This run uses the IHP SG13G2 PDK with a modified .lib file. The gates' delay, capacitance and power values were changed, so the results differ from those of the original IHP SG13G2. The other PDK files (.lef, .gds, wire RC) are unchanged.

$ cat config.mk
export PLATFORM = ihp-sg13g2
export DESIGN_NAME = bin_bcd_sched
export DESIGN_NICKNAME = d
export VERILOG_FILES = /design/src/rtl/bin_bcd_pkg.sv /design/src/rtl/bcd_dd_core.sv /design/src/rtl/bin_bcd_sched.sv
export SDC_FILE = /design/constraint.sdc
export NUM_CORES = 1
export LEC_CHECK = 0
export ABC_AREA = 0
export BUFFER_PORTS_ARGS = -buffer_cell sg13g2_buf_2
export CAP_MARGIN = 20
export CORE_MARGIN = 20
export CORE_UTILIZATION = 45
export CTS_CLUSTER_SIZE = 4
export DETAILED_ROUTE_END_ITERATION = 6
export GPL_TIMING_DRIVEN = 0
export LIB_FILES = /design/modified/sg13g2_stdcell_typ_1p20V_25C.lib
export PLACE_DENSITY = 0.82
export SETUP_SLACK_MARGIN = 0.2
export SLEW_MARGIN = 20
export SYNTH_ARGS = -nofsm -noshare
export SYNTH_HDL_FRONTEND = slang
export SYNTH_HIERARCHICAL = 1
export SYNTH_SLANG_ARGS = --single-unit
$ cat constraint.sdc
create_clock -name clk -period 1.9 [get_ports clk]
set_clock_uncertainty 0.1 [all_clocks]
set_input_delay 0.19 -clock clk [delete_from_list [all_inputs] [get_ports clk]]
set_output_delay 0.19 -clock clk [all_outputs]
set_load 0.005 [all_outputs]
$ cat src/rtl/bin_bcd_pkg.sv
// Shared types and default sizing for the round-robin binary-to-BCD converter.
package bin_bcd_pkg;

    localparam int NREQ_DEF   = 4;
    localparam int W_DEF      = 32;
    localparam int DIGITS_DEF = 10;

    typedef enum logic [1:0] {
        ST_IDLE = 2'd0,
        ST_CONV = 2'd1,
        ST_RESP = 2'd2
    } state_t;

endpackage

$ cat src/rtl/bcd_dd_core.sv
// Iterative double-dabble datapath: one add-3/shift iteration per step, MSB first.
module bcd_dd_core
    import bin_bcd_pkg::*;
#(
    parameter int W      = W_DEF,
    parameter int DIGITS = DIGITS_DEF
) (
    input  logic                  clk,
    input  logic                  rst_n,
    input  logic                  load,
    input  logic                  step,
    input  logic [W-1:0]          load_data,
    output logic [4*DIGITS-1:0]   bcd
);

    logic [W-1:0]        bin_q;
    logic [4*DIGITS-1:0] bcd_q;
    logic [4*DIGITS-1:0] bcd_adj;

    // Add 3 to every digit of 5 or more so the following shift carries correctly.
    always_comb begin
        bcd_adj = bcd_q;
        for (int i = 0; i < DIGITS; i++) begin
            if (bcd_q[4*i +: 4] >= 4'd5) begin
                bcd_adj[4*i +: 4] = bcd_q[4*i +: 4] + 4'd3;
            end
        end
    end

    // Load clears the accumulator; each step shifts {bcd, bin} left by one.
    always_ff @(posedge clk or negedge rst_n) begin
        if (!rst_n) begin
            bin_q <= '0;
            bcd_q <= '0;
        end else if (load) begin
            bin_q <= load_data;
            bcd_q <= '0;
        end else if (step) begin
            bcd_q <= {bcd_adj[4*DIGITS-2:0], bin_q[W-1]};
            bin_q <= {bin_q[W-2:0], 1'b0};
        end
    end

    assign bcd = bcd_q;

endmodule

$ cat src/rtl/bin_bcd_sched.sv
// Round-robin front end sharing one double-dabble converter among NREQ requesters.
//
//   state   | meaning
//   --------+--------------------------------------------------------------
//   ST_IDLE | waiting for any req_valid; grants one requester per cycle
//   ST_CONV | W double-dabble iterations on the latched operand
//   ST_RESP | result held on rsp_* until the consumer accepts it
module bin_bcd_sched
    import bin_bcd_pkg::*;
#(
    parameter int NREQ   = NREQ_DEF,
    parameter int W      = W_DEF,
    parameter int DIGITS = DIGITS_DEF
) (
    input  logic                      clk,
    input  logic                      rst_n,
    input  logic [NREQ-1:0]           req_valid,
    input  logic [NREQ*W-1:0]         req_data,
    output logic [NREQ-1:0]           req_ready,
    output logic                      rsp_valid,
    input  logic                      rsp_ready,
    output logic [4*DIGITS-1:0]       rsp_bcd,
    output logic [$clog2(NREQ)-1:0]   rsp_id,
    output logic                      busy
);

    localparam int IDW = $clog2(NREQ);
    localparam int CW  = $clog2(W+1);

    logic [1:0]     rst_sync;
    logic           rst_int_n;
    logic           fsm_live;
    state_t         state;
    logic [IDW-1:0] ptr;
    logic [CW-1:0]  iter_cnt;
    logic           grant_any;
    logic [IDW-1:0] grant_idx;
    logic [W-1:0]   grant_data;
    logic           grant_fire;

    // Reset asserts immediately, releases two clock edges after rst_n rises.
    always_ff @(posedge clk or negedge rst_n) begin
        if (!rst_n) begin
            rst_sync <= 2'b00;
        end else begin
            rst_sync <= {rst_sync[0], 1'b1};
        end
    end

    assign rst_int_n = rst_sync[1];

    // Separate copy of the synchronised release so the reset net never feeds logic.
    always_ff @(posedge clk or negedge rst_n) begin
        if (!rst_n) begin
            fsm_live <= 1'b0;
        end else begin
            fsm_live <= rst_sync[0];
        end
    end

    // Round-robin search starting just after the previous winner, with wrap.
    always_comb begin
        int             cand;
        logic [IDW-1:0] cand_idx;
        cand      = 0;
        cand_idx  = '0;
        grant_any = 1'b0;
        grant_idx = '0;
        for (int off = 1; off <= NREQ; off++) begin
            cand = int'(ptr) + off;
            if (cand >= NREQ) begin
                cand = cand - NREQ;
            end
            cand_idx = IDW'(cand);
            if (!grant_any && req_valid[cand_idx]) begin
                grant_any = 1'b1;
                grant_idx = cand_idx;
            end
        end
    end

    // Operand mux for the granted requester.
    always_comb begin
        grant_data = '0;
        for (int k = 0; k < NREQ; k++) begin
            if (grant_idx == IDW'(k)) begin
                grant_data = req_data[k*W +: W];
            end
        end
    end

    assign grant_fire = (state == ST_IDLE) && fsm_live && grant_any;

    // One-hot accept strobe, live only during the IDLE handshake cycle.
    always_comb begin
        req_ready = '0;
        if (grant_fire) begin
            req_ready[grant_idx] = 1'b1;
        end
    end

    // Sequencer: grant, W conversion steps on a down-counter, then hold the result.
    always_ff @(posedge clk or negedge rst_int_n) begin
        if (!rst_int_n) begin
            state     <= ST_IDLE;
            ptr       <= IDW'(NREQ-1);
            iter_cnt  <= '0;
            rsp_valid <= 1'b0;
            rsp_id    <= '0;
            busy      <= 1'b0;
        end else begin
            case (state)
                ST_IDLE: begin
                    if (grant_fire) begin
                        state    <= ST_CONV;
                        ptr      <= grant_idx;
                        rsp_id   <= grant_idx;
                        iter_cnt <= CW'(W);
                        busy     <= 1'b1;
                    end
                end
                ST_CONV: begin
                    iter_cnt <= iter_cnt - CW'(1);
                    if (iter_cnt == CW'(1)) begin
                        state     <= ST_RESP;
                        rsp_valid <= 1'b1;
                    end
                end
                ST_RESP: begin
                    if (rsp_ready) begin
                        state     <= ST_IDLE;
                        rsp_valid <= 1'b0;
                        busy      <= 1'b0;
                    end
                end
                default: begin
                    state     <= ST_IDLE;
                    iter_cnt  <= '0;
                    rsp_valid <= 1'b0;
                    busy      <= 1'b0;
                end
            endcase
        end
    end

    bcd_dd_core #(
        .W      (W),
        .DIGITS (DIGITS)
    ) u_core (
        .clk       (clk),
        .rst_n     (rst_int_n),
        .load      (grant_fire),
        .step      (state == ST_CONV),
        .load_data (grant_data),
        .bcd       (rsp_bcd)
    );

endmodule
$ cat ihp-sg13g2_excerpts/config.mk
# From ihp-sg13g2/config.mk (excerpt)
# A value set with ?= is a default, which the design's own settings replace.
export DONT_USE_CELLS += \
sg13g2_lgcp_1 \
sg13g2_sighold \
sg13g2_slgcp_1 \
sg13g2_dfrbp_2
export CORE_MARGIN ?= 17.5
export PLACE_DENSITY ?= 0.65
export MIN_ROUTING_LAYER    ?= Metal2
export MAX_ROUTING_LAYER    ?= Metal5
$ cat ihp-sg13g2_excerpts/tech.lef
# From ihp-sg13g2/lef/sg13g2_tech.lef (excerpt)
LAYER Metal2
  TYPE ROUTING ;
  DIRECTION VERTICAL ;
  PITCH 0.48 ;
  WIDTH 0.20 ;
END Metal2
LAYER Metal3
  TYPE ROUTING ;
  DIRECTION HORIZONTAL ;
  PITCH 0.42 ;
  WIDTH 0.20 ;
END Metal3
LAYER Metal4
  TYPE ROUTING ;
  DIRECTION VERTICAL ;
  PITCH 0.48 ;
  WIDTH 0.20 ;
END Metal4
LAYER Metal5
  TYPE ROUTING ;
  DIRECTION HORIZONTAL ;
  PITCH 0.42 ;
  WIDTH 0.20 ;
END Metal5
# From ihp-sg13g2/lef/sg13g2_stdcell.lef (excerpt)
SITE CoreSite
  CLASS CORE ;
  SIZE 0.48 BY 3.78 ;
END CoreSite
$ cat ihp-sg13g2_excerpts/setRC.tcl
# From ihp-sg13g2/setRC.tcl (excerpt)
# Resistance in kohm and capacitance in pF, per um of wire. Final timing uses extracted values instead.
set_layer_rc -layer Metal2 -resistance 2.53519E-03 -capacitance 1.69121E-04
set_layer_rc -layer Metal3 -resistance 1.54329E-03 -capacitance 1.82832E-04
set_layer_rc -layer Metal4 -resistance 6.31424E-04 -capacitance 1.66454E-04
set_layer_rc -layer Metal5 -resistance 6.84051E-04 -capacitance 8.57431E-05
set_wire_rc -signal -resistance 2.07259E-03 -capacitance 1.73072E-04
set_wire_rc -clock -resistance 2.48603E-03 -capacitance 1.44812E-04
$ cat ihp-sg13g2_excerpts/modified/cells.lib
/* modified .lib (not the original values) */
/* An excerpt, not the whole library; the values are the modified ones that the flow read. Cells:
   for some kinds of gate, the type with the most instances after synthesis (run 1). It also covers
   part of the worst setup path after synthesis (run 1). Some of that path's arcs have their delay
   table, with only the index points near the path's slews and loads. Where several tables fit an
   arc's edges, the slowest sets its delay; tables that set no delay on this path are left out. The
   other tables are samples, cut to their first index points. Other cells, attributes and tables are
   omitted. */
/* /design/modified/sg13g2_stdcell_typ_1p20V_25C.lib (modified) */
library (sg13g2_stdcell_typ_1p20V_25C) {
  delay_model : table_lookup;
  capacitive_load_unit (1,pf);
  leakage_power_unit : "1pW";
  time_unit : "1ns";
  voltage_unit : "1V";
  nom_voltage : 1.2;
  power_lut_template (POWER_7x7ds1) {
    variable_1 : input_transition_time;
    variable_2 : total_output_net_capacitance;
  }
  lu_table_template (TIMING_DELAY_7x7ds1) {
    variable_1 : input_net_transition;
    variable_2 : total_output_net_capacitance;
  }
  power_lut_template (passive_POWER_7x1ds1) {
    variable_1 : input_transition_time;
  }
  cell (sg13g2_a21oi_1) {
    area : 9.072;
    cell_leakage_power : 103.029;
    pin (Y) {
      direction : "output";
      function : "!((A1*A2)+B1)";
      timing () {
        related_pin : "A1";
        timing_sense : negative_unate;
        timing_type : combinational;
        cell_rise (TIMING_DELAY_7x7ds1) {
          index_1 ("0.0186, 0.0966");
          index_2 ("0.001, 0.0234");
          values ( \
            "0.045972, 0.175129", \
            "0.0711948, 0.206939" \
          );
        }
      }
    }
    pin (A1) {
      direction : "input";
      capacitance : 0.00358656;
    }
    pin (A2) {
      direction : "input";
      capacitance : 0.00362889;
    }
    pin (B1) {
      direction : "input";
      capacitance : 0.00342517;
    }
  }
  cell (sg13g2_and2_1) {
    area : 9.072;
    cell_leakage_power : 133.482;
    pin (X) {
      direction : "output";
      function : "(A*B)";
      timing () {
        related_pin : "A";
        timing_sense : positive_unate;
        timing_type : combinational;
        cell_rise (TIMING_DELAY_7x7ds1) {
          index_1 ("0.0186, 0.0966");
          index_2 ("0.001, 0.0234, 0.039");
          values ( \
            "0.0430934, 0.0878033, 0.11621", \
            "0.0640167, 0.109359, 0.137717" \
          );
        }
      }
    }
    pin (A) {
      direction : "input";
      capacitance : 0.00239001;
    }
    pin (B) {
      direction : "input";
      capacitance : 0.00238395;
    }
  }
  cell (sg13g2_buf_1) {
    area : 7.2576;
    cell_leakage_power : 93.7694;
    pin (X) {
      direction : "output";
      function : "A";
      timing () {
        related_pin : "A";
        timing_sense : positive_unate;
        timing_type : combinational;
        cell_rise (TIMING_DELAY_7x7ds1) {
          index_1 ("0.0186, 0.0966");
          index_2 ("0.001, 0.0234, 0.039");
          values ( \
            "0.0318086, 0.0738016, 0.10169", \
            "0.0531036, 0.0955059, 0.12344" \
          );
        }
      }
    }
    pin (A) {
      direction : "input";
      capacitance : 0.0026029;
    }
  }
  cell (sg13g2_dfrbpq_1) {
    area : 48.9888;
    cell_leakage_power : 387.992;
    pin (Q) {
      direction : "output";
      function : "IQ";
      timing () {
        related_pin : "CLK";
        timing_sense : non_unate;
        timing_type : rising_edge;
        cell_rise (TIMING_DELAY_7x7ds1) {
          index_1 ("0.0186, 0.0966, 0.174");
          index_2 ("0.18, 0.3");
          values ( \
            "0.589915, 0.888543", \
            "0.624214, 0.923427", \
            "0.647083, 0.947547" \
          );
        }
      }
    }
    pin (CLK) {
      direction : "input";
      capacitance : 0.00265889;
      internal_power () {
        rise_power (passive_POWER_7x1ds1) {
          index_1 ("0.0186, 0.0966, 0.174");
          values ( \
            "0.0143608, 0.0138587, 0.013893" \
          );
        }
      }
    }
    pin (D) {
      direction : "input";
      capacitance : 0.00136284;
    }
    pin (RESET_B) {
      direction : "input";
      capacitance : 0.00488319;
    }
    ff (IQ,IQN) {
      clear : "RESET_B'";
      clocked_on : "CLK";
      next_state : "D";
    }
  }
  cell (sg13g2_inv_1) {
    area : 5.4432;
    cell_leakage_power : 43.4722;
    pin (Y) {
      direction : "output";
      function : "!(A)";
      timing () {
        related_pin : "A";
        timing_sense : negative_unate;
        timing_type : combinational;
        cell_rise (TIMING_DELAY_7x7ds1) {
          index_1 ("0.0186, 0.0966, 0.174");
          index_2 ("0.001, 0.0234, 0.039, 0.0648");
          values ( \
            "0.0156292, 0.0645216, 0.0973841, 0.151631", \
            "0.0302734, 0.096808, 0.13098, 0.185403", \
            "0.0375891, 0.122383, 0.16054, 0.217324" \
          );
        }
      }
    }
    pin (A) {
      direction : "input";
      capacitance : 0.00226529;
    }
  }
  cell (sg13g2_mux4_1) {
    area : 38.1024;
    cell_leakage_power : 460.325;
    pin (X) {
      direction : "output";
      function : "(A0*(!S0*!S1))+(A1*(S0*!S1))+(A2*(!S0*S1))+(A3*(S0*S1))";
      timing () {
        related_pin : "A0";
        timing_sense : positive_unate;
        timing_type : combinational;
        cell_rise (TIMING_DELAY_7x7ds1) {
          index_1 ("0.0186, 0.0966");
          index_2 ("0.001, 0.0234");
          values ( \
            "0.0797459, 0.125962", \
            "0.0988587, 0.145153" \
          );
        }
      }
      internal_power () {
        related_pin : "S1";
        rise_power (POWER_7x7ds1) {
          index_1 ("0.0186, 0.0966");
          index_2 ("0.001, 0.0234, 0.039");
          values ( \
            "0.012642, 0.0131506, 0.0132283", \
            "0.0131408, 0.0137569, 0.0137973" \
          );
        }
      }
    }
    pin (A0) {
      direction : "input";
      capacitance : 0.00297717;
    }
    pin (A1) {
      direction : "input";
      capacitance : 0.00295292;
    }
    pin (A2) {
      direction : "input";
      capacitance : 0.00297572;
    }
    pin (A3) {
      direction : "input";
      capacitance : 0.00304181;
    }
    pin (S0) {
      direction : "input";
      capacitance : 0.00882619;
    }
    pin (S1) {
      direction : "input";
      capacitance : 0.00536931;
    }
  }
  cell (sg13g2_nand2_1) {
    area : 7.2576;
    cell_leakage_power : 62.5591;
    pin (Y) {
      direction : "output";
      function : "!(A*B)";
    }
    pin (A) {
      direction : "input";
      capacitance : 0.00331882;
    }
    pin (B) {
      direction : "input";
      capacitance : 0.00342484;
    }
  }
  cell (sg13g2_nand3_1) {
    area : 9.072;
    pin (Y) {
      direction : "output";
      function : "!(A*B*C)";
      timing () {
        related_pin : "B";
        timing_sense : negative_unate;
        timing_type : combinational;
        cell_fall (TIMING_DELAY_7x7ds1) {
          index_1 ("1.263, 2.5074");
          index_2 ("0.001, 0.0234");
          values ( \
            "0.102872, 0.2734", \
            "0.139461, 0.369036" \
          );
        }
      }
    }
    pin (A) {
      direction : "input";
      capacitance : 0.00331174;
    }
    pin (B) {
      direction : "input";
      capacitance : 0.00346091;
    }
    pin (C) {
      direction : "input";
      capacitance : 0.00342605;
    }
  }
  cell (sg13g2_nor2b_1) {
    area : 9.072;
    cell_leakage_power : 83.3651;
    pin (Y) {
      direction : "output";
      function : "!(A+!B_N)";
      timing () {
        related_pin : "A";
        timing_sense : negative_unate;
        timing_type : combinational;
        cell_rise (TIMING_DELAY_7x7ds1) {
          index_1 ("0.0186, 0.0966");
          index_2 ("0.001, 0.0234");
          values ( \
            "0.0268447, 0.127747", \
            "0.0442731, 0.154554" \
          );
        }
      }
    }
    pin (A) {
      direction : "input";
      capacitance : 0.00324506;
    }
    pin (B_N) {
      direction : "input";
      capacitance : 0.00251518;
    }
  }
  cell (sg13g2_o21ai_1) {
    area : 9.072;
    cell_leakage_power : 112.71;
    pin (Y) {
      direction : "output";
      function : "!((A1+A2)*B1)";
      timing () {
        related_pin : "B1";
        timing_sense : negative_unate;
        timing_type : combinational;
        when : "(!A1 * A2)";
        cell_rise (TIMING_DELAY_7x7ds1) {
          index_1 ("0.0186, 0.0966, 0.174");
          index_2 ("0.001, 0.0234");
          values ( \
            "0.0157268, 0.0623178", \
            "0.0299952, 0.0883536", \
            "0.0375074, 0.11007" \
          );
        }
      }
      internal_power () {
        related_pin : "B1";
        rise_power (POWER_7x7ds1) {
          index_1 ("0.0186, 0.0966");
          index_2 ("0.001, 0.0234, 0.039");
          values ( \
            "0.00231303, 0.00301445, 0.00300404", \
            "0.00210356, 0.00269209, 0.00274531" \
          );
        }
      }
    }
    pin (A1) {
      direction : "input";
      capacitance : 0.00316926;
    }
    pin (A2) {
      direction : "input";
      capacitance : 0.00314016;
    }
    pin (B1) {
      direction : "input";
      capacitance : 0.00301705;
    }
  }
  cell (sg13g2_or2_1) {
    area : 9.072;
    cell_leakage_power : 139.023;
    pin (X) {
      direction : "output";
      function : "(A+B)";
      timing () {
        related_pin : "A";
        timing_sense : positive_unate;
        timing_type : combinational;
        cell_rise (TIMING_DELAY_7x7ds1) {
          index_1 ("0.0186, 0.0966");
          index_2 ("0.001, 0.0234, 0.039");
          values ( \
            "0.0360747, 0.0782982, 0.106095", \
            "0.0598595, 0.102418, 0.130249" \
          );
        }
      }
    }
    pin (A) {
      direction : "input";
      capacitance : 0.00244406;
    }
    pin (B) {
      direction : "input";
      capacitance : 0.00227415;
    }
  }
  cell (sg13g2_tiehi) {
    area : 7.2576;
    cell_leakage_power : 42.3883;
    pin (L_HI) {
      direction : "output";
      function : "1";
    }
  }
  cell (sg13g2_xor2_1) {
    area : 14.5152;
    cell_leakage_power : 151.55;
    pin (X) {
      direction : "output";
      function : "(A^B)";
      timing () {
        related_pin : "A";
        timing_sense : non_unate;
        timing_type : combinational;
        cell_rise (TIMING_DELAY_7x7ds1) {
          index_1 ("0.0186, 0.0966, 0.174");
          index_2 ("0.001, 0.0234");
          values ( \
            "0.0528536, 0.1716", \
            "0.0786056, 0.20139", \
            "0.094365, 0.226467" \
          );
        }
      }
    }
    pin (A) {
      direction : "input";
      capacitance : 0.00654961;
    }
    pin (B) {
      direction : "input";
      capacitance : 0.0058546;
    }
  }
}
Results with the modified .lib:
# Word-level counts from Yosys, hierarchy flattened
# Cells that the tools add are included.
# word_totals
regBits	89
input_bits	135
output_inout_bits	48
wordCells	130
# op_classes
n_addsub	19
magnitude_cmp	20
n_eq_ne	9
muxes	52
n_bitwise	3
reduce_logical	17
# op_table
operator	count
$mux W32	6
$mux W40	2
$ge A4 B3 Y1 const B	11
$mux W4	10
$add A4 B2 Y4 const B	9
$mux W2	11
$pmux W6 S3	1
$lt A2 B3 Y1 const B	5
$mux W1	12
$ge A3 B3 Y1 const B	3
$reduce_and A3 Y1	3
$bmux W1 S2	4
$sub A2 B1 Y2 const B	4
$add A2 B2 Y3 const B	2
$eq A2 B2 Y1 const B	3
$eq A6 B1 Y1 const B	1
$logic_and A1 B1 Y1	6
$mux W6	1
$ne A2 B2 Y1 const B	3
$pmux W1 S3	2
$pmux W2 S3	1
$sub A6 B1 Y6 const B	1
$add A2 B3 Y4 const B	1
$eq A2 B1 Y1 const B	2
other kinds (10)	16

# Logic depth before layout (Yosys ltp)
# Gate-level depths: netlist (run 1).
# logic_depth
word_depth	21
depth_mapped	9
mapped_depth_nobuf	7

# By module
# Netlist (run 1), hierarchy kept.
# modules_own_cells
module	instances	cells_each	area_per_inst_um2	seq_area_each_um2
bcd_dd_core	1	444	7005.0	3527.2
bin_bcd_sched	1	133	2915.6	783.8

# Worst setup path before layout (run 1)
# Ideal clock, no wire load.
# synth_path
path_type	reg-to-reg
from	reg fsm_live
to	reg u_core.bin_q[30]
setup_ns	0.108
t_arrival_ns	1.826
t_required_ns	1.692
path_slack_ns	-0.134
stages_incl_launch_ff	9
path_buffers	3
synth_period_minus_slack_ns	2.034
path_cell_list	dfrbpq_1 -> nand3_1 -> buf_1 -> nand2b_1 -> inv_1 -> buf_2 -> buf_1 -> nand2_1 -> o21ai_1
# synth_between
elab_chain_len	3
word_cells_on_any_way	4
classes_between	mux: 1; reduce/logical: 3
# synth_lines
item	line	source
start, declared	bin_bcd_sched.sv:32	logic fsm_live;
start signal, assigned	bin_bcd_sched.sv:57	fsm_live <= rst_sync[0];
$logic_and A1 B1 Y1 * (2 in series)	bin_bcd_sched.sv:92	assign grant_fire = (state == ST_IDLE) && fsm_live && grant_any;
via grant_fire	bin_bcd_sched.sv:39	logic grant_fire;
$mux W32 or $reduce_bool A2 Y1 (tied branches)	n/a	
end signal, assigned	bcd_dd_core.sv:36	bin_q <= load_data;
end signal, assigned	bcd_dd_core.sv:40	bin_q <= {bin_q[W-2:0], 1'b0};
end, declared	bcd_dd_core.sv:16	logic [W-1:0] bin_q;
# The timed path passes the listed nets; every way through them passes the cells marked *.
# A chain may end at the register's enable or synchronous reset.

# Worst setup path after layout (run 1)
# layout_path
from	reg state[0]
to	reg u_core.bcd_q[28] (netlist: u_core/bcd[28])
# layout_between
elab_chain_len	4
word_cells_on_any_way	6
classes_between	eq/ne: 1; mux: 1; reduce/logical: 4
# layout_lines
item	line	source
start, declared	bin_bcd_sched.sv:33	state_t state;
start signal, assigned	bin_bcd_sched.sv:105	state <= ST_IDLE;
start signal, assigned	bin_bcd_sched.sv:115	state <= ST_CONV;
start signal, assigned	bin_bcd_sched.sv:125	state <= ST_RESP;
$logic_not A2 Y1	bin_bcd_sched.sv:92	
$logic_and A1 B1 Y1 (2 in series)	bin_bcd_sched.sv:92	
$mux W40 or $reduce_bool A2 Y1 (tied branches)	n/a	
end signal, assigned	bcd_dd_core.sv:39	bcd_q <= {bcd_adj[4*DIGITS-2:0], bin_q[W-1]};
end, declared	bcd_dd_core.sv:17	logic [4*DIGITS-1:0] bcd_q;
# Several ways; a longest one is shown, not always the timed one.

# Use of the excerpt's cells after synthesis (run 1)
# synth_cells_by_type
cell	count	total_area_um2
o21ai_1	91	825.6
dfrbpq_1	88	4311.0
a21oi_1	85	771.1
nand2_1	58	420.9
and2_1	43	390.1
mux4_1	32	1219.3
nor2b_1	24	217.7
inv_1	18	98.0
buf_1	15	108.9
xor2_1	9	130.6
nand3_1	7	63.5
or2_1	2	18.1
tiehi	1	7.3
other types (18)	104	1338.5
total	577	9920.6

# Worst setup path after synthesis (run 1), arc by arc
# Ideal clock, no wire load.
# synth_launch
path_type	reg-to-reg
launch_clock_arrival_ns	0.0000
# synth_arcs
cell	pins	edge_in_out	input_slew_ns	output_load_pF	cell_delay_ns
dfrbpq_1	CLK to Q	rise to rise	0.0000	0.4244	1.1896
nand3_1	B to Y	rise to fall	1.5432	0.0026	0.1240
buf_1	A to X	fall to fall	0.1064	0.0259	0.0962
nand2b_1	A_N to Y	fall to fall	0.0562	0.0177	0.0780
inv_1	A to Y	fall to rise	0.0600	0.0298	0.0955
buf_2	A to X	rise to rise	0.0992	0.0290	0.0882
buf_1	A to X	rise to rise	0.0456	0.0350	0.1020
nand2_1	B to Y	rise to fall	0.0963	0.0029	0.0357
o21ai_1	B1 to Y	fall to rise	0.0198	0.0014	0.0167
# synth_path_end
t_arrival_ns	1.8259
t_required_ns	1.6922
path_slack_ns	-0.1337

Results with the modified .lib:
==> results_dict.tcl, run 1 <==
set metrics [dict create \
    synth.yosys.warnings 4 \
    min_path_type "primary input to asynchronous set/reset pin" \
    final_area_um2 12800 \
    status "finished with violations" \
    ff_latch_area_um2 4310 \
    antenna_found_initial 0 \
    cts_resized 0 \
    fp.dieArea_um2 35500 \
    routed_via_density 6.16 \
    nNetsFinal 962 \
    nWellTaps 0 \
    cts_max_path_buffers 2 \
    clk_pin_slew_worst_paths_ps 20 \
    clock_latency_ps 190 \
    startpoint_type "register" \
    drt-total-wl_um 25100 \
    hpwl_um 19900 \
    utilization 0.599 \
    p_total_mw 13.1 \
    pwr_density_cell_nw_per_um2 1020 \
    antennaDiodeCount 0 \
    syn-num-nets 712 \
    relSlewSlack 0.895 \
    place.gp.congestion 0.632 \
    dieHeight_um 188 \
    wl_per_cell_um 30.1 \
    fanout_violations 1 \
    cts_setup_buffers 0 \
    yosysMostFrequentCell "o21ai_1" \
    htree_num_levels 4 \
    drive_gt1_frac 0.282 \
    maxSlewViolCount 0 \
    syn_to_final_growth_pct 28.5 \
    cts.sinks 88 \
    place_inst 808 \
    final_cells 833 \
    route.detailed.drc 0 \
    arrival_ps 1510 \
    netlist.area_leader.share 0.435 \
    hold_viol 0 \
    ys_seq_area_frac 0.435 \
    place_area_um2 11900 \
    grt_max_degree 17 \
    start_util 0.466 \
    dr_total_vias 5133 \
    crit_type "register to register" \
    synth_area_um2 9920 \
    cts_buffers 17 \
    grt_pass1_wl_um 38000 \
    firstDrtPassIters 5 \
    synthTopCellsByCount "o21ai_1, dfrbpq_1, a21oi_1" \
    die_w_um 188 \
    synth_top_area_cell "dfrbpq_1" \
    violations "fanout limit" \
    synth-seq-cells 88 \
    worst_setup_path_end_kind "register" \
    drtIter0Drc 415 \
    power_leakage_nw 476 \
    ys_types 31 \
    rsz0062_at_grt "no" \
    peakVddDrop_mv 20.9 \
    worst_slew_pin_slew_ps 264 \
    setup_viol 0 \
    cp.required_ps 1870 \
    grt_pass1_vias 5318 \
    maxCapViolCount 0 \
    synth_area_leaders "dfrbpq_1, mux4_1, o21ai_1" \
    fin_crit_ps 1540 \
    postSynthCellCount 577 \
    grt_remaining_overflow 0 \
    fmax_mhz 649 \
    fin_tns_setup_ps 0 \
    portBuffers 182 \
    grtUsageTotal 0.0931 \
    fin_crit_sh 0.811 \
    multi_input_area_um2 4950 \
    rows 38 \
    cts-root-buf "buf_8" \
    synth.avg_cell_area_um2 17.2 \
    synth_ff_type "dfrbpq_1" \
    io-pin-count 183 \
    antenna_left 0 \
    fillCellCount 1124 \
    hold_buffers 0 \
    cp_max_fo 8 \
    tritoncts "done" \
    placeableCoreArea_um2 21300 \
]
[worst paths after layout]
check                       startpoint                to  slack [ps]  cells after the start
min in group clk             rsp_ready         rsp_valid          40                      4
setup reg to reg              state[0]    u_core/bcd[28]         360                     11
max in group asynchronous     fsm_live  u_core/bin_q[20]        1050                      3
hold / removal                   rst_n          fsm_live          30                      1
setup / recovery              state[0]    u_core/bcd[28]         360                     11
hold reg to reg            rst_sync[0]          fsm_live          70                      0
[critical path, stage by stage, from the launching register on]
cell and delay [ps]:
dfrbpq_1 150, buf_1 50, buf_1 110, nand2_1 70
inv_1 130, buf_16 70, buf_1 180, buf_8 90
buf_1 140, buf_4 100, buf_1 130, a21oi_1 100
[layout by cell type (no fill, tap or decap)]
cell      instances
a221oi_1          1
buf_8             3
or2_1             2
tiehi             1
nor4_1            2
mux4_1           32
inv_8             1
nand3b_1          2
inv_2             1
inv_1            17
buf_4             8
nand3_1           7
o21ai_1          91
buf_2           199
xor2_1            9
a22oi_1          14
mux2_1           14
xnor2_1           1
mux2_2            1
nand2_1          58
nor2_1           20
nand2b_1         14
dfrbpq_1         87
dfrbpq_2          1
buf_16           20
and2_1           43
a21oi_1          85
nor3_1            6
or4_1             1
nor2b_2           1
nor2b_1          24
a21o_1            3
buf_1            64
[flip-flops by register name, summed over array words and instances, names as in the netlist]
| signal | count |
|---|---|
| rsp_id | 2 |
| rsp_valid | 1 |
| u_core/bcd | 40 |
| state | 2 |
| busy | 1 |
| ptr | 2 |
| fsm_live | 1 |
| u_core/bin_q | 32 |
| iter_cnt | 6 |
| rst_sync | 1 |
[layer usage]
metal   track usage  up-vias  routed length [um]
Metal1            -     2664                   -
Metal2        0.227     2349               12800
Metal3        0.152      120               11600
Metal4     0.000998        0                 614
Metal5            0        -                   0
[cell families (layout without fill, tap and decap cells)]
group / Yosys count / after routing / share of synthesized area
AO/OA/AOI/OAI: 194 / 194 / 0.182
XOR/XNOR: 10 / 10 / 0.0146
buffers and inverters: 57 / 313 / 0.0657
flip-flops: 88 / 88 / 0.435
multiplexers: 47 / 47 / 0.151
other: 1 / 1 / 0.000732
AND/OR/NAND/NOR: 180 / 180 / 0.152
[report_power, final]
group          switching [mW]  total, mW  internal, mW
Clock                   0.609       2.74          2.13
Combinational            1.83       4.98          3.15
Sequential              0.573       5.33          4.76
[layout make-up]
cell class,instances,area share
multi-input combinational,431,0.388
sequential,88,0.338
timing repair buffer,231,0.157
clock buffer,25,0.0643
buffer,38,0.0420
inverter,19,0.00925
tie,1,0.000569
[per-stage QoR]
stage	hold WS (ps)	worst slack [ps]
after floorplan	64.6	417
after global placement	65.7	-58.1
after detailed placement	65.1	256
after CTS	15.3	239
after global routing	21.5	241
final	33.2	359
Note: power is estimated with default switching activity, not from simulation.
==> run 2: changes to the inputs <==
==> constraint.sdc (replaced) <==
create_clock -name clk -period 1.4 [get_ports clk]
set_clock_uncertainty 0.1 [all_clocks]
set_input_delay 0.14 -clock clk [delete_from_list [all_inputs] [get_ports clk]]
set_output_delay 0.14 -clock clk [all_outputs]
set_load 0.005 [all_outputs]
Results with the modified .lib:
==> run 2 against run 1 <==
Net effect: the run still ends with fanout limit unresolved; register-to-register slack got worse by 110 ps; critical path depth fell by 1; sequential share of layout area fell by 1.9 points; combinational power rose by 53%; via count rose by 3.1%; total power rose by 42%; first-iteration DRC count fell by 16%; final cell count rose by 3.0%.
==> results_dict.tcl, run 2 (synthesis gave the netlist of run 1 again) <==
set metrics [dict create \
    status "finished with violations" \
    violations "fanout limit" \
    clock_latency_ps 190 \
    tritoncts "done" \
    antenna_found_initial 0 \
    maxCapViolCount 0 \
    mostFrequentLayoutCells "buf_2, o21ai_1, dfrbpq_1" \
    hpwl_um 20000 \
    seq_power_share 0.389 \
    p_switching_mw 4.26 \
    combPwrFrac 0.410 \
    drtIter0Drc 350 \
    startpoint_type "register" \
    cts-root-buf "buf_8" \
    setup_viol 0 \
    cts_max_path_buffers 2 \
    fp.dieArea_um2 35500 \
    worst_setup_path_end_kind "primary output" \
    htree_num_levels 4 \
    fanout_violations 1 \
    dr_total_vias 5291 \
    clk_pin_slew_worst_paths_ps 20 \
    p_clk_frac 0.200 \
    worst_slew_pin_slew_ps 252 \
    fmax_mhz 850 \
    routed_via_density 6.17 \
    cts_buffers 17 \
    cts.sinks 88 \
    largest_reg_flops 40 \
    portBuffers 182 \
    start_util 0.466 \
    place.gp.congestion 0.633 \
    placeableCoreArea_um2 21300 \
    maxSlewViolCount 0 \
    antenna_left 0 \
    switching_share 0.229 \
    route.detailed.drc 0 \
    rsz0062_at_grt "yes" \
    nWellTaps 0 \
    cp.required_ps 1160 \
    hold_viol 0 \
    antennaDiodeCount 0 \
    fillCellCount 1058 \
    io-pin-count 183 \
    layout_commonest_cell "buf_2" \
    drt-total-wl_um 25800 \
    grt_pass1_wl_um 38400 \
    fin_crit_sh 0.840 \
    utilization 0.635 \
    arrival_ps 940 \
    place_inst 809 \
    grt_pass1_vias 5397 \
    rows 38 \
    grt_max_degree 17 \
    syn_to_final_growth_pct 36.4 \
    final_cells 858 \
    grtUsageTotal 0.0936 \
    die_w_um 188 \
    min_path_type "primary input to register" \
    relSlewSlack 0.899 \
    dieHeight_um 188 \
    power_leakage_nw 463 \
    peakVddDrop_mv 15.6 \
    wl_per_cell_um 30.1 \
    place_area_um2 12200 \
    p_int_mw 14.3 \
    cp_max_fo 8 \
    firstDrtPassIters 5 \
    drive_gt1_frac 0.344 \
    nNetsFinal 987 \
    final_area_um2 13500 \
    fin_crit_ps 1180 \
    crit_type "register to primary output" \
    grt_remaining_overflow 0 \
    pwr_density_cell_nw_per_um2 1370 \
]
run 2: layout make-up:
class | instances | area (um^2) | share of cell area
buffer | 38 | 764 | 0.0565
clock buffer | 25 | 820 | 0.0606
sequential | 88 | 4320 | 0.319
inverter | 19 | 132 | 0.00979
timing repair buffer | 256 | 2450 | 0.181
multi-input combinational | 431 | 5040 | 0.373
tie | 1 | 7.26 | 0.000536
run 2: routing by layer:
| layer | track usage | wire (um) |
|---|---|---|
| Metal5 | 0 | 0 |
| Metal4 | 0.00599 | 1240 |
| Metal3 | 0.151 | 11500 |
| Metal2 | 0.227 | 13100 |
run 2: worst paths after layout:
check | from | to | slack [ps] | cells past startpoint
max | ptr[1] | req_ready[3] | 220 | 10
min in group asynchronous | rst_n | fsm_live | 220 | 2
min | req_data[119] | u_core/bin_q[23] | 60 | 4
max in group asynchronous | fsm_live | u_core/bcd[35] | 640 | 3
max reg2reg | state[0] | u_core/bcd[34] | 250 | 12
min reg2reg | rst_sync[0] | fsm_live | 70 | 0
run 2: worst max-delay path, stage by stage (launching register included):
cell and delay [ps]:
dfrbpq_2 190, buf_8 60, buf_1 40, nand2b_1 30, nand3_1 30, buf_1 50, nand2_2 50, buf_2 80
buf_4 80, nor3_2 80, buf_2 60
run 2: timing repair:
action | 4_1_cts | 5_1_grt
hold buffers | 2 | 0
resized for setup | 46 | 22
endpoints found under the hold margin | 3 | 0
setup buffers | 8 | 14
pin swaps | 1 | 8
setup endpoints to repair | 80 | 59
run 2: per-stage QoR:
step                TNS (ps)  total power [mW]  worst slack (ps)  hold slack, ps
finish                     0              18.6               224            56.2
global route               0              19.3               164            47.7
CTS                        0              18.3               207            34.2
detailed placement     -8060              14.2              -255            72.2
global placement      -21150              13.8              -291            65.8
floorplan                  0              12.2              58.1            64.6
run 2: power groups by stage:
stage | Combinational, mW | Clock [mW] | Sequential, mW
floorplan | 5.15 | 0 | 7.06
global placement | 6.52 | 0 | 7.24
detailed placement | 6.99 | 0 | 7.22
CTS | 7.34 | 3.76 | 7.22
global route | 8.09 | 3.86 | 7.34
finish | 7.63 | 3.72 | 7.24
==> run 3: changes to the inputs <==
==> constraint.sdc (replaced) <==
create_clock -name clk -period 1 [get_ports clk]
set_clock_uncertainty 0.1 [all_clocks]
set_input_delay 0.1 -clock clk [delete_from_list [all_inputs] [get_ports clk]]
set_output_delay 0.1 -clock clk [all_outputs]
set_load 0.005 [all_outputs]
Results with the modified .lib:
==> run 3 against run 2 <==
Net effect: the flow finishes with violations (fanout limit, setup timing); final area increased by 13%; core utilization increased by 8.3 points; global-route usage increased by 0.73 points; first-iteration DRC count increased by 6.9%; hold slack got worse by 41 ps; sequential cell count unchanged; largest cell class unchanged.
==> results_dict.tcl, run 3 (synthesis gave the netlist of run 1 again) <==
set metrics [dict create \
    start_util 0.466 \
    grt_pass1_wl_um 41300 \
    dieHeight_um 188 \
    io-pin-count 183 \
    setup_viol 37 \
    p_total_mw 29.9 \
    grt_use_metal3 0.160 \
    cp-startpoint "ptr[1]" \
    arrival_ps 1130 \
    hpwl_um 19600 \
    regToRegSetupSlack_ps -160 \
    place.gp.congestion 0.627 \
    drtIter0Drc 374 \
    combPwrFrac 0.485 \
    rows 38 \
    grt_max_degree 17 \
    p_clk_frac 0.175 \
    switching_share 0.228 \
    syn_to_final_growth_pct 54.2 \
    status "finished with violations" \
    largest_reg_flops 40 \
    portBuffers 182 \
    antennaDiodeCount 0 \
    wl_per_cell_um 31.6 \
    maxSlewViolCount 0 \
    mostFrequentLayoutCells "buf_2, o21ai_1, dfrbpq_1" \
    placeableCoreArea_um2 21300 \
    crit_type "register to register" \
    drive_gt1_frac 0.420 \
    htree_num_levels 4 \
    cp_max_fo 6 \
    fanout_violations 1 \
    critPathCapture "u_core/bin_q[2]" \
    route.detailed.drc 0 \
    cts-root-buf "buf_8" \
    detailedPlace.worstSlack_ps -583 \
    clock_latency_ps 190 \
    antenna_left 0 \
    worst_slew_pin_slew_ps 168 \
    fp.dieArea_um2 35500 \
    rsz0062_at_grt "yes" \
    fin_crit_ps 1160 \
    cts_max_path_buffers 2 \
    nNetsFinal 1018 \
    worst_setup_path_end_kind "register" \
    fin_crit_sh 1.16 \
    utilization 0.718 \
    seq_power_share 0.341 \
    grtUsageTotal 0.101 \
    metal2_usage 0.252 \
    place_area_um2 12200 \
    firstDrtPassIters 4 \
    min_path_type "primary input to register" \
    metal3_length_um 12300 \
    dr_total_vias 5608 \
    final_area_um2 15300 \
    violations "fanout limit, setup timing" \
    p_int_mw 23.1 \
    r2r_end "u_core/bin_q[2]" \
    r2r-start "ptr[1]" \
    fmax_mhz 862 \
    routed_via_density 6.31 \
    use_metal4 0.00150 \
    cts_buffers 17 \
    die_w_um 188 \
    relSlewSlack 0.933 \
    drt-total-wl_um 28100 \
    clk_pin_slew_worst_paths_ps 20 \
    power_leakage_nw 435 \
    maxCapViolCount 0 \
    reg2regPathDepth 12 \
    hold_viol 0 \
    cp.required_ps 970 \
    nWellTaps 0 \
    setup_slack_ps -160 \
    p_switching_mw 6.83 \
    grt_pass1_vias 5656 \
    grt_remaining_overflow 0 \
    peakVddDrop_mv 24.8 \
    grt_busiest_layer "Metal2" \
    antenna_found_initial 0 \
    layout_commonest_cell "buf_2" \
    pwr_density_cell_nw_per_um2 1960 \
    tritoncts "done" \
    startpoint_type "register" \
    dr_wl_metal4_um 889 \
    cts.sinks 88 \
    metal2Wirelength_um 14900 \
]
[run 3: cell count changes in the layout (fill, tap and decap cells not counted), moves of 3 or more]
cell and change:
a21oi_1 -23, nand2_1 -12, buf_4 -8, buf_16 +29, buf_8 +16, nand2_2 +12, inv_4 -3, buf_1 -7
a21oi_2 +23
[run 3: worst min-delay path by stage]
stage,from,end,cells past startpoint
2_1_floorplan,rst_sync[0],fsm_live,0
3_5_place_dp,rst_sync[0],fsm_live,0
4_1_cts,req_data[89],u_core/bin_q[25],4
5_1_grt,req_data[119],u_core/bin_q[23],4
3_3_place_gp,rst_sync[0],fsm_live,0
6_report,req_data[89],u_core/bin_q[25],4
[run 3: layout make-up]
type | instances | area, um^2
Multi-Input combinational cell | 431 | 5230
Tie cell | 1 | 7.26
Buffer | 38 | 996
Fill cell | 870 | 6010
Clock buffer | 25 | 820
Timing Repair Buffer | 287 | 3750
Sequential cell | 88 | 4320
Inverter | 19 | 172
[run 3: worst max-delay path, stage by stage (launching register included)]
cell and delay [ps]:
dfrbpq_2 190, buf_1 60, mux2_2 100, and2_1 50, a221oi_1 100, buf_4 110
buf_8 50, buf_16 40, buf_2 60, buf_16 50, mux4_1 80, nand2_1 30
o21ai_1 50
[run 3: per-stage QoR]
step	setup TNS (ps)	hold slack, ps	cells
3_5_place_dp	-34900	71.7	808
6_report	-3740	15.6	889
5_1_grt	-6660	8.65	889
4_1_cts	-3680	5.86	875
2_1_floorplan	-32830	64.6	577
3_3_place_gp	-86560	65.7	759
[run 3: power by group through the flow]
stage | logic (mW) | registers [mW] | clock network [mW]
floorplan | 7.21 | 9.89 | 0
global placement | 9.14 | 10.1 | 0
detailed placement | 9.74 | 10.1 | 0
CTS | 13.6 | 10.1 | 5.26
global route | 15.2 | 10.3 | 5.39
finish | 14.5 | 10.2 | 5.23
[run 3: routing by layer]
layer,vias up,part of all wire
Metal4,3,0.032
Metal5,-,0.0010
Metal2,2656,0.53
Metal1,2785,-
Metal3,164,0.44
[run 3: what timing repair did]
action | in CTS | in global routing
setup buffers | 40 | 14
hold buffers | 2 | 0
endpoints found under the hold margin | 4 | 0
setup endpoints to repair | 98 | 98
resized for setup | 202 | 32
pin swaps | 37 | 11
